## src/rtl/xt_hb2lb_bridge_pkg.sv

```systemverilog
// XT_BUS: shared HB/LB bus types and the HB-to-LB bridge state encoding.
package XT_BUS;

    localparam int HB_ADDR_WIDTH   = 20;  // [19:16] slot ID, [15:0] offset
    localparam int HB_OFFSET_WIDTH = 16;
    localparam int LB_ADDR_WIDTH   = 8;
    localparam int DATA_WIDTH      = 32;
    localparam int WW_WIDTH        = 2;

    // System default LB read latency (cycles from ren strobe to valid rdata).
    localparam int LB_RD_LATENCY   = 1;

    typedef struct packed {
        logic [HB_ADDR_WIDTH-1:0] raddr;
        logic [HB_ADDR_WIDTH-1:0] waddr;
        logic [DATA_WIDTH-1:0]    wdata;
        logic [WW_WIDTH-1:0]      write_width;
    } hb_slave_t;

    typedef struct packed {
        logic ren;
        logic wen;
    } sel_t;

    typedef struct packed {
        logic                     ren;
        logic                     wen;
        logic [LB_ADDR_WIDTH-1:0] addr;
        logic [DATA_WIDTH-1:0]    wdata;
        logic [WW_WIDTH-1:0]      write_width;
    } lb_slave_t;

    typedef enum logic [2:0] {IDLE, WRITE, READ, RWAIT, ACK} hb2lb_state_e;

    // An HB offset that does not fit in LB space.
    function automatic logic off_err(input logic [HB_ADDR_WIDTH-1:0] a);
        return |a[HB_OFFSET_WIDTH-1:LB_ADDR_WIDTH];
    endfunction

endpackage

```

## src/rtl/xt_hb2lb_bridge_if.sv

```systemverilog
// HB slave slot plus LB master side of the bridge, bundled as one interface.
interface xt_hb2lb_bridge_if;
    import XT_BUS::*;

    hb_slave_t              hb;
    sel_t                   hb_sel;
    logic [DATA_WIDTH-1:0]  hb_rdata;
    logic                   hb_stall;
    lb_slave_t              lb;
    logic [DATA_WIDTH-1:0]  lb_rdata;
    logic                   addr_err;

    // Bridge view.
    modport slave (
        input  hb, hb_sel, lb_rdata,
        output hb_rdata, hb_stall, lb, addr_err
    );

    // Environment view: HB master and LB peripheral mux.
    modport master (
        output hb, hb_sel, lb_rdata,
        input  hb_rdata, hb_stall, lb, addr_err
    );
endinterface

```

## src/rtl/xt_hb2lb_bridge.sv

```systemverilog
// HB slave to LB master bridge: turns one HB request (write, read, or both)
// into single-cycle LB strobes, stalling HB until a one-cycle ACK.
module xt_hb2lb_bridge
    import XT_BUS::*;
#(
    parameter int RD_LATENCY = LB_RD_LATENCY
) (
    input  logic              clk,
    input  logic              rst,
    xt_hb2lb_bridge_if.slave  bus
);

    if (RD_LATENCY < 1 || RD_LATENCY > 4) begin : g_bad_lat
        $error("xt_hb2lb_bridge: RD_LATENCY must be in 1..4");
    end

    localparam logic [2:0] LAT = 3'(RD_LATENCY);

    hb2lb_state_e             state_q, state_d;
    logic [2:0]               cnt_q, cnt_d;
    logic [LB_ADDR_WIDTH-1:0] raddr_q, raddr_d;
    sel_t                     sel_q, sel_d;
    logic                     rerr_q, rerr_d;
    logic                     werr_q, werr_d;
    lb_slave_t                lb_q, lb_d;
    logic [DATA_WIDTH-1:0]    rdata_q, rdata_d;
    logic                     aerr_q, aerr_d;

    // Slot ID bits are decoded upstream and deliberately ignored here.
    logic unused_id;
    assign unused_id = ^{bus.hb.raddr[HB_ADDR_WIDTH-1:HB_OFFSET_WIDTH],
                         bus.hb.waddr[HB_ADDR_WIDTH-1:HB_OFFSET_WIDTH]};

    assign bus.hb_stall = (bus.hb_sel.ren | bus.hb_sel.wen) & (state_q != ACK);
    assign bus.lb       = lb_q;
    assign bus.hb_rdata = rdata_q;
    assign bus.addr_err = aerr_q;

    // Next state, registered LB strobes, read capture and error pulse.
    // The write fields go straight into lb_q at acceptance, so only the read
    // address needs its own latch for the write-then-read case.
    always_comb begin
        state_d = state_q;
        cnt_d   = cnt_q;
        raddr_d = raddr_q;
        sel_d   = sel_q;
        rerr_d  = rerr_q;
        werr_d  = werr_q;
        lb_d    = lb_q;
        lb_d.ren = 1'b0;
        lb_d.wen = 1'b0;
        rdata_d = rdata_q;
        aerr_d  = 1'b0;
        case (state_q)
            IDLE: begin
                if (bus.hb_sel.ren || bus.hb_sel.wen) begin
                    sel_d   = bus.hb_sel;
                    raddr_d = bus.hb.raddr[LB_ADDR_WIDTH-1:0];
                    rerr_d  = off_err(bus.hb.raddr);
                    werr_d  = off_err(bus.hb.waddr);
                    if (bus.hb_sel.wen) begin
                        state_d = WRITE;
                        if (!werr_d) begin
                            lb_d.wen         = 1'b1;
                            lb_d.addr        = bus.hb.waddr[LB_ADDR_WIDTH-1:0];
                            lb_d.wdata       = bus.hb.wdata;
                            lb_d.write_width = bus.hb.write_width;
                        end
                    end else begin
                        state_d = READ;
                        if (!rerr_d) begin
                            lb_d.ren  = 1'b1;
                            lb_d.addr = bus.hb.raddr[LB_ADDR_WIDTH-1:0];
                        end
                    end
                end
            end
            WRITE: begin
                if (sel_q.ren) begin
                    state_d = READ;
                    if (!rerr_q) begin
                        lb_d.ren  = 1'b1;
                        lb_d.addr = raddr_q;
                    end
                end else begin
                    state_d = ACK;
                    aerr_d  = werr_q;
                end
            end
            READ: begin
                state_d = RWAIT;
                cnt_d   = 3'd1;
            end
            RWAIT: begin
                if (cnt_q == LAT) begin
                    state_d = ACK;
                    rdata_d = rerr_q ? '0 : bus.lb_rdata;
                    aerr_d  = rerr_q | (sel_q.wen & werr_q);
                end else begin
                    cnt_d = cnt_q + 3'd1;
                end
            end
            ACK:     state_d = IDLE;
            default: state_d = IDLE;
        endcase
    end

    // State and datapath registers; reset drops strobes and the pending request.
    always_ff @(posedge clk or posedge rst) begin
        if (rst) begin
            state_q <= IDLE;
            cnt_q   <= '0;
            raddr_q <= '0;
            sel_q   <= '0;
            rerr_q  <= 1'b0;
            werr_q  <= 1'b0;
            lb_q    <= '0;
            rdata_q <= '0;
            aerr_q  <= 1'b0;
        end else begin
            state_q <= state_d;
            cnt_q   <= cnt_d;
            raddr_q <= raddr_d;
            sel_q   <= sel_d;
            rerr_q  <= rerr_d;
            werr_q  <= werr_d;
            lb_q    <= lb_d;
            rdata_q <= rdata_d;
            aerr_q  <= aerr_d;
        end
    end

endmodule

```

## src/flat_wrapper.sv

```systemverilog
// flat-port wrapper written by rule: the top's interface ports become plain ports
module xt_hb2lb_bridge_flat import XT_BUS::*;
#(
    parameter int RD_LATENCY = LB_RD_LATENCY
)
  (clk, rst, bus_hb, bus_hb_sel, bus_lb_rdata, bus_hb_rdata, bus_hb_stall, bus_lb, bus_addr_err);
  xt_hb2lb_bridge_if bus_i ();
  input  logic clk;
  input  logic rst;
  input wire logic [$bits(bus_i.hb)-1:0] bus_hb;
  input wire logic [$bits(bus_i.hb_sel)-1:0] bus_hb_sel;
  input wire logic [$bits(bus_i.lb_rdata)-1:0] bus_lb_rdata;
  output wire logic [$bits(bus_i.hb_rdata)-1:0] bus_hb_rdata;
  output wire logic [$bits(bus_i.hb_stall)-1:0] bus_hb_stall;
  output wire logic [$bits(bus_i.lb)-1:0] bus_lb;
  output wire logic [$bits(bus_i.addr_err)-1:0] bus_addr_err;
  assign bus_i.hb = bus_hb;
  assign bus_i.hb_sel = bus_hb_sel;
  assign bus_i.lb_rdata = bus_lb_rdata;
  assign bus_hb_rdata = bus_i.hb_rdata;
  assign bus_hb_stall = bus_i.hb_stall;
  assign bus_lb = bus_i.lb;
  assign bus_addr_err = bus_i.addr_err;
  xt_hb2lb_bridge #(.RD_LATENCY(RD_LATENCY)) u_core (.clk(clk), .rst(rst), .bus(bus_i));
endmodule
```

## config.mk

```make
export PLATFORM = ihp-sg13g2
export DESIGN_NAME = xt_hb2lb_bridge_flat
export DESIGN_NICKNAME = d
export VERILOG_FILES = /design/src/rtl/xt_hb2lb_bridge_pkg.sv /design/src/rtl/xt_hb2lb_bridge_if.sv /design/src/rtl/xt_hb2lb_bridge.sv /design/src/flat_wrapper.sv
export SDC_FILE = /design/constraint.sdc
export NUM_CORES = 1
export LEC_CHECK = 0
export ABC_AREA = 1
export BUFFER_PORTS_ARGS = -buffer_cell sg13g2_buf_4
export CAP_MARGIN = 10
export CORE_ASPECT_RATIO = 0.5
export CORE_MARGIN = 20
export CORE_UTILIZATION = 44
export CTS_CLUSTER_SIZE = 8
export DETAILED_ROUTE_END_ITERATION = 7
export PLACE_DENSITY = 0.77
export SYNTH_ARGS = -nofsm -noshare
export SYNTH_HDL_FRONTEND = slang
export SYNTH_SLANG_ARGS = --single-unit
```

## constraint.sdc

```tcl
create_clock -name clk -period 2.2 [get_ports clk]
set_clock_uncertainty 0.05 [all_clocks]
set_input_delay 0.22 -clock clk [delete_from_list [all_inputs] [get_ports clk]]
set_output_delay 0.22 -clock clk [all_outputs]
set_load 0.1 [all_outputs]
```

# After elaboration in Yosys (flattened, before gate mapping)

Index checks and enable logic that the tools add are counted.

Add/sub/neg operators: 1
Eq/ne operators: 12
Muxes and demuxes: 26
Bitwise logic cells: 5
Reduce and logical (&&, ||, !) cells: 12

Operators by type and width:

| cell                | count |
|---|---|
| $mux 44             | 1 |
| $mux 43             | 1 |
| $mux 34             | 1 |
| $mux 32             | 1 |
| $mux 8              | 4 |
| $pmux 8 s2          | 1 |
| $reduce_or 8->1     | 2 |
| $mux 3              | 4 |
| $pmux 3 s4          | 1 |
| $ne 3x3->1 const B  | 3 |
| $mux 1              | 8 |
| $reduce_and 2->1    | 4 |
| $eq 3x1->1 const B  | 2 |
| $eq 3x2->1 const B  | 2 |
| $ne 2x1->1 const B  | 3 |
| $pmux 3 s2          | 1 |
| $reduce_and 6->1    | 1 |
| $ne 2x2->1 const B  | 2 |
| $pmux 1 s2          | 2 |
| $reduce_and 4->1    | 1 |
| $reduce_bool 2->1   | 2 |
| $add 3x1->3 const B | 1 |
| $logic_not 3->1     | 1 |
| $and 1x1->1         | 2 |
| 4 further kinds     | 5 |

Bits in registers: 95
Output and inout port bits: 78
Word-level logic and storage cells: 70

# Longest topological paths before layout

Gate-level depths: netlist of run 1.

Word-level depth: 5
Mapped depth: 10

# Worst setup path before layout of run 1

Ideal clock, no wire load.

Path type: in2out
Start point: input bus_hb_sel[1]
End point: output bus_hb_stall
Data arrival time: 0.894 ns
Required time: 1.930 ns
Path slack: 1.036 ns
Stages: 2
Buffers on the path: 0
Cell sequence: nor2_1 > nor2_1

Longest elaborated chain between the ends: 2

RTL lines:

| element         | line                  | RTL |
|---|---|---|
| start, declared | flat_wrapper.sv:11    | `input wire logic [$bits(bus_i.hb_sel)-1:0] bus_hb_sel;` |
| $or 1x1->1      | xt_hb2lb_bridge.sv:34 | `assign bus.hb_stall = (bus.hb_sel.ren \| bus.hb_sel.wen) & (state_q != ACK);` |
| $and 1x1->1     | xt_hb2lb_bridge.sv:34 |  |
| end, declared   | flat_wrapper.sv:14    | `output wire logic [$bits(bus_i.hb_stall)-1:0] bus_hb_stall;` |

Every way passes these cells.

# Worst setup path after layout of run 1

Start point: register u_core.cnt_q[0]
End point: register u_core.rdata_q[17] (netlist: u_core.bus.hb_rdata[17])

Longest elaborated chain between the ends: 2

RTL lines:

| element                    | line                   | RTL |
|---|---|---|
| start, declared            | xt_hb2lb_bridge.sv:20  | `logic [2:0] cnt_q, cnt_d;` |
| start signal, assigned     | xt_hb2lb_bridge.sv:122 | `cnt_q <= cnt_d;` |
| $eq 3x1->1                 | xt_hb2lb_bridge.sv:95  | `if (cnt_q == LAT) begin` |
| $reduce_and 2->1 (no line) | -                      |  |
| end signal, assigned       | xt_hb2lb_bridge.sv:128 | `rdata_q <= rdata_d;` |
| end, declared              | xt_hb2lb_bridge.sv:26  | `logic [DATA_WIDTH-1:0] rdata_q, rdata_d;` |

Every way passes these cells.
A chain may end at the register's enable or synchronous reset.

==> impl_metrics.yaml, run 1 <==
yosys:
  yosysWarnings: 1
  syn-mean-instance-area_um2: 18.72
  synth.yosys.seq_area_share_pct: 62.15
  netlist_instances: 400
  syn_nets: 510
  yosys.area.top_type_share_pct: 62.15
  synth_cell_type_count: 20
  synth_area_leaders: "dfrbpq_1 (62%), mux2_1 (10%), nand2_1 (6.6%), nand3_1 (5.3%), o21ai_1 (4.6%)"
  yosysTopAreaCell: "dfrbpq_1"
  ys_ff_latch: 95
  synthesis.area_um2: 7488
routing:
  via_count: 3388
  ant_nets: 0
  drt_iter0_drc: 93
  wl_per_cell_um: 28.73
  drc: 0
  via_per_inst: 5.456
  drtPass1Iterations: 4
  routed_wl_mm: 17.84
critical_path:
  arrival_ns: 1.64
  cp_slowest_stage_delay_ns: 0.24
  crit_path_frequent_cell: "buf_1"
  crit_path_top_delay_cell: "nor2b_1"
  cp_max_fo: 8
  crit_type: "flip-flop to flip-flop"
  crit_chain: "inv_1 -> nor3_1 -> nor2b_1 -> buf_1 -> buf_2 -> buf_1 -> nand3_1 -> o21ai_1"
  end_kind: "flip-flop"
  critical-path-top-delay-family: "buffers and inverters"
  path_buf_inv: 4
  required_ns: 2.31
  start_kind: "flip-flop"
power:
  power.internal_uw: 4805
  power.total_uw: 7195
  vdd.ir_drop.worst_mv: 21.85
  swShare_pct: 33.21
  p_seq_share_pct: 44.2
  combPwrFrac_pct: 33.7
  switchingPower_uw: 2389
  power_density_nw_per_um2: 654.5
  pwr-share-clk_pct: 22.1
  leakagePower_uw: 0.4155
floorplan:
  num_rows: 23
  die_area_um2: 29690
  die_w_um: 224.5
  taps: 0
  io_pins: 188
  core_um2: 16020
  initial_utilization_pct: 46.73
  fp.dieH_um: 132.2
layout:
  antenna_cells: 0
  drive_above_1_share_pct: 32.85
  regArea_um2: 4654
  mostFrequentLayoutCell: "buf_4"
  area_growth_pct: 46.81
  fill_cells: 743
  fin_nets: 732
  multi_input_area_um2: 2408
  final_cell_mix: "buf_4 (179), dfrbpq_1 (95), nand2_1 (68)"
run_status:
  status: "finished, violations left"
  violations: "max-fanout violations"
global_route:
  grt_max_degree: 17
  antenna_found_initial: 0
  grt_pass1_vias: 3550
  track_usage_pct: 8.001
  grt_pass1_wl_mm: 26.49
  grt_overflow: 0
clock_tree:
  numCtsBuffers: 17
  clock_latency_ns: 0.29
  clockRootBuffer: "buf_8"
  cts.sinks: 95
  clk_pin_slew_ns: 0.03
  postCtsHoldBufs: 0
  cts_tree: "built"
  clockBufferDepth: 2
  htree_levels: 4
  ctsResizeCount: 0
  post-cts-setup-buffer-count: 0
flow_run:
  cap_violations: 0
timing:
  setup_violations: 0
  rsz0062_at_grt: "no"
  hold_ws_ns: 0.04682
  period_minus_slack_ns: 1.530
  timing.slew.headroom_pct: 86.24
  max_freq_mhz: 653.6
  tns_ns: 0
  final_hold_viol_count: 0
  min_period_over_period_pct: 69.54
  worst_slack_ns: 0.6701
  drv_fanout: 1
  slew_viol_final: 0
  tightest_slew_ns: 0.3451
placed_design:
  place_ws_ns: 0.6238
  hpwl_mm: 14.61
  io_buffers: 179
  place_congestion: 0.5324
worst_hold_path:
  min_path_type: "input pin to flip-flop"
==> stage by stage <==
step / cell area [µm²] / utilization (%) / std cells
final: 10990 / 68.60 / 621
after global routing: 10990 / 68.60 / 621
after CTS: 10990 / 68.60 / 621
after detailed placement: 10240 / 63.89 / 603
after global placement: 10240 / 63.89 / 603
after floorplan: 7488 / - / 400
==> tightest hold or removal path, stage by stage <==
cell and delay (ns):
buf_4 0.06, nand2_1 0.04, o21ai_1 0.04
==> kinds of logic (layout without fill, tap and decap cells) <==
| kind of cell | Yosys count | count (layout) | synth area share [%] |
|---|---|---|---|
| multiplexers | 42 | 42 | 10.18 |
| buffers and inverters | 66 | 287 | 5.694 |
| AND/OR/NAND/NOR | 153 | 153 | 16.53 |
| AO/OA/AOI/OAI | 44 | 44 | 5.452 |
| flip-flops | 95 | 95 | 62.15 |
==> state kept, by name, summed over array words and instances, names as in the netlist <==
name / cells
u_core.cnt_q: 3
u_core.werr_q: 1
u_core.sel_q: 2
u_core.bus.lb: 44
u_core.raddr_q: 8
u_core.bus.addr_err: 1
u_core.bus.hb_rdata: 32
u_core.state_q: 3
u_core.rerr_q: 1
==> cell type report <==
type                            instances  share of cell area (%)
Sequential cell                        95                   42.33
Inverter                               46                   2.278
Timing Repair Buffer                  223                   26.62
Clock inverter                          1                 0.04951
Clock buffer                           17                   6.816
Multi-Input combinational cell        239                   21.90
==> metal layers <==
metal   vias up  share of wire, %  GRT usage (%)  wire length [µm]
Metal5        -                 0              0                 0
Metal4        0               2.3         0.1200               402
Metal3       41                36          10.80              6430
Metal2     1524                62          22.60             11010
Metal1     1823                 -              -                 -
==> worst paths after layout <==
check / start / to / slack, ns / depth (start not counted)
hold reg to reg: u_core.bus.lb[41]$_DFFE_PP0P_ / u_core.bus.lb[41]$_DFFE_PP0P_ / 0.24 / 2
setup / recovery: u_core.cnt_q[0]$_DFFE_PP0P_ / u_core.bus.hb_rdata[17]$_DFFE_PP0P_ / 0.67 / 8
max in group asynchronous: rst / u_core.state_q[2]$_DFFE_PP0P_ / 1.27 / 5
min in group asynchronous: rst / u_core.bus.lb[30]$_DFFE_PP0P_ / 0.23 / 2
setup reg to reg: u_core.cnt_q[0]$_DFFE_PP0P_ / u_core.bus.hb_rdata[17]$_DFFE_PP0P_ / 0.67 / 8
hold / removal: bus_hb_sel[1] / u_core.sel_q[1]$_DFFE_PP0P_ / 0.05 / 3
==> power by group through the flow <==
stage,Clock [µW],Sequential (µW),Combinational [µW]
2_1_floorplan,0,4350,531
3_5_place_dp,0,3200,2430
6_report,1590,3180,2420
4_1_cts,1610,3180,2440
5_1_grt,1660,3210,2540
3_3_place_gp,0,3190,2410
==> synth_stat cells <==
| library cell | n |
|---|---|
| a21o_1 | 1 |
| a21oi_1 | 4 |
| a221oi_1 | 1 |
| and2_1 | 1 |
| and3_1 | 1 |
| buf_1 | 11 |
| buf_2 | 8 |
| buf_8 | 1 |
| dfrbpq_1 | 95 |
| inv_1 | 46 |
| mux2_1 | 42 |
| nand2_1 | 68 |
| nand2_2 | 1 |
| nand2b_1 | 8 |
| nand3_1 | 44 |
| nor2_1 | 20 |
| nor2_2 | 2 |
| nor2b_1 | 1 |
| nor3_1 | 7 |
| o21ai_1 | 38 |
Note: power is estimated with default switching activity, not from simulation.
==> inputs of run 2 (changes only) <==
==> constraint.sdc (replaced) <==
create_clock -name clk -period 1.4 [get_ports clk]
set_clock_uncertainty 0.05 [all_clocks]
set_input_delay 0.14 -clock clk [delete_from_list [all_inputs] [get_ports clk]]
set_output_delay 0.14 -clock clk [all_outputs]
set_load 0.1 [all_outputs]
==> run 2 against run 1 <==
Register-to-register slack lost 0.53 ns. Sequential share of layout area shrank 4.6 points. Sequential power grew 58%. Largest power group unchanged. Worst hold slack gained 0.011 ns. Combinational power grew 66%. Setup slack lost 0.59 ns. Critical path depth grew 1. Largest cell class unchanged. Critical endpoint is now u_core.bus.lb[34]$_DFFE_PP0P_. The run still ends with max-fanout violations unresolved. Final cell count grew 14%. First-iteration DRC count grew to 2.6 times the previous value.
==> impl_metrics.yaml, run 2 (same netlist as run 1, synthesis figures left out) <==
run_status:
  status: "finished, violations left"
  violations: "max-fanout violations"
clock_tree:
  post-cts-setup-buffer-count: 0
  numCtsBuffers: 17
  htree_levels: 4
  clk_pin_slew_ns: 0.03
  cts.sinks: 95
  clock_latency_ns: 0.29
  clockBufferDepth: 2
  cts_tree: "built"
  ctsResizeCount: 0
  clockRootBuffer: "buf_8"
timing:
  final_hold_viol_count: 0
  min_period_over_period_pct: 93.96
  drv_fanout: 1
  hold_ws_ns: 0.05762
  tightest_slew_ns: 0.2289
  period_minus_slack_ns: 1.316
  max_freq_mhz: 760.2
  slew_viol_final: 0
  rsz0062_at_grt: "no"
  setup_violations: 0
  timing.slew.headroom_pct: 90.87
  tns_ns: 0
  worst_slack_ns: 0.08449
layout:
  mostFrequentLayoutCell: "buf_4"
  antenna_cells: 0
  fin_nets: 819
  largest_reg_flops: 44
  drive_above_1_share_pct: 28.95
  area_growth_pct: 64.74
  final_cell_mix: "buf_4 (180), dfrbpq_1 (95), dlygate4sd3_1 (76)"
critical_path:
  cp_max_fo: 8
  cp_slowest_stage_delay_ns: 0.37
  crit_chain: "dlygate4sd3_1 -> buf_4 -> nor2_1 -> nor2_2 -> nand3_1 -> nand3_1 -> buf_1 -> nand2b_1 -> nand2_1"
  crit_type: "input pin to flip-flop"
  required_ns: 1.53
  crit_path_top_delay_cell: "dlygate4sd3_1"
  arrival_ns: 1.44
  start_kind: "input pin"
  end_kind: "flip-flop"
  crit_path_frequent_cell: "nand3_1"
  r2r_slack_ns: 0.14
routing:
  drtPass1Iterations: 4
  via_count: 3981
  routed_wl_mm: 20.80
  drc: 0
  wl_per_cell_um: 29.38
  drt_iter0_drc: 243
  ant_nets: 0
  via_per_inst: 5.623
flow_run:
  cap_violations: 0
global_route:
  grt_overflow: 0
  grt_max_degree: 17
  metal2_usage_pct: 26.96
  busiest_layer: "Metal2"
  antenna_found_initial: 0
  grt_pass1_vias: 4097
  track_usage_pct: 9.397
  use_metal3_pct: 12.29
  grt_pass1_wl_mm: 31.19
  gr-usage-metal4_pct: 0.2250
placed_design:
  place_congestion: 0.5333
  place_ws_ns: 0.1456
  io_buffers: 179
  hpwl_mm: 14.84
power:
  power_density_nw_per_um2: 935.9
  vdd.ir_drop.worst_mv: 14.32
  leakagePower_uw: 0.3751
floorplan:
  num_rows: 23
  taps: 0
  io_pins: 188
  die_area_um2: 29690
  initial_utilization_pct: 46.73
  fp.dieH_um: 132.2
  core_um2: 16020
  die_w_um: 224.5
worst_hold_path:
  min_path_type: "input pin to asynchronous set/reset pin"
-- run 2: layer usage --
layer / wire length (µm) / vias up
Metal5: 30 / -
Metal2: 12510 / 1859
Metal1: - / 2003
Metal3: 7458 / 117
Metal4: 800 / 2
-- run 2: critical path: cells and delay by family --
kind | cells | cell delay, ns
and+or+nand+nor | 6 | 0.68
buffers and inverters | 3 | 0.64
-- run 2: power by group --
part | internal [µW] | switching [µW]
clock | 1710 | 807
combinational | 1250 | 2760
sequential | 4730 | 286
-- run 2: metrics by stage --
stage | utilization, % | instance area, µm² | total power (µW) | std cells
final | 76.98 | 12340 | 11550 | 708
after global routing | 76.98 | 12340 | 11910 | 708
after detailed placement | 64.53 | 10340 | 8877 | 614
after floorplan | - | 7490 | 7667 | 400
after global placement | 64.53 | 10340 | 8819 | 614
after CTS | 76.98 | 12340 | 11550 | 708
-- run 2: area by class of cell --
type	instances	area [µm²]
Clock buffer	17	749.3
Clock inverter	1	5.443
Fill cell	574	3689
Inverter	46	252.2
Multi-Input combinational cell	239	2408
Sequential cell	95	4654
Timing Repair Buffer	310	4267
-- run 2: path summary, 6_finish.rpt --
kind / from / to / cells after the start
min in group clk: bus_hb[69] / u_core.rerr_q$_DFFE_PP0P_ / 5
worst max-delay path: bus_hb_sel[0] / u_core.bus.lb[34]$_DFFE_PP0P_ / 9
worst min register to register: u_core.bus.lb[40]$_DFFE_PP0P_ / u_core.bus.lb[40]$_DFFE_PP0P_ / 2
max in group asynchronous: rst / u_core.bus.lb[9]$_DFFE_PP0P_ / 4
worst min-delay path: rst / u_core.bus.hb_rdata[29]$_DFFE_PP0P_ / 2
worst max register to register: u_core.state_q[0]$_DFFE_PP0P_ / u_core.bus.lb[34]$_DFFE_PP0P_ / 8
-- run 2: repair_timing --
action | CTS | global route
endpoints found under the hold margin | 76 | 0
hold buffers | 76 | 0
endpoints found under the setup margin | 0 | 0
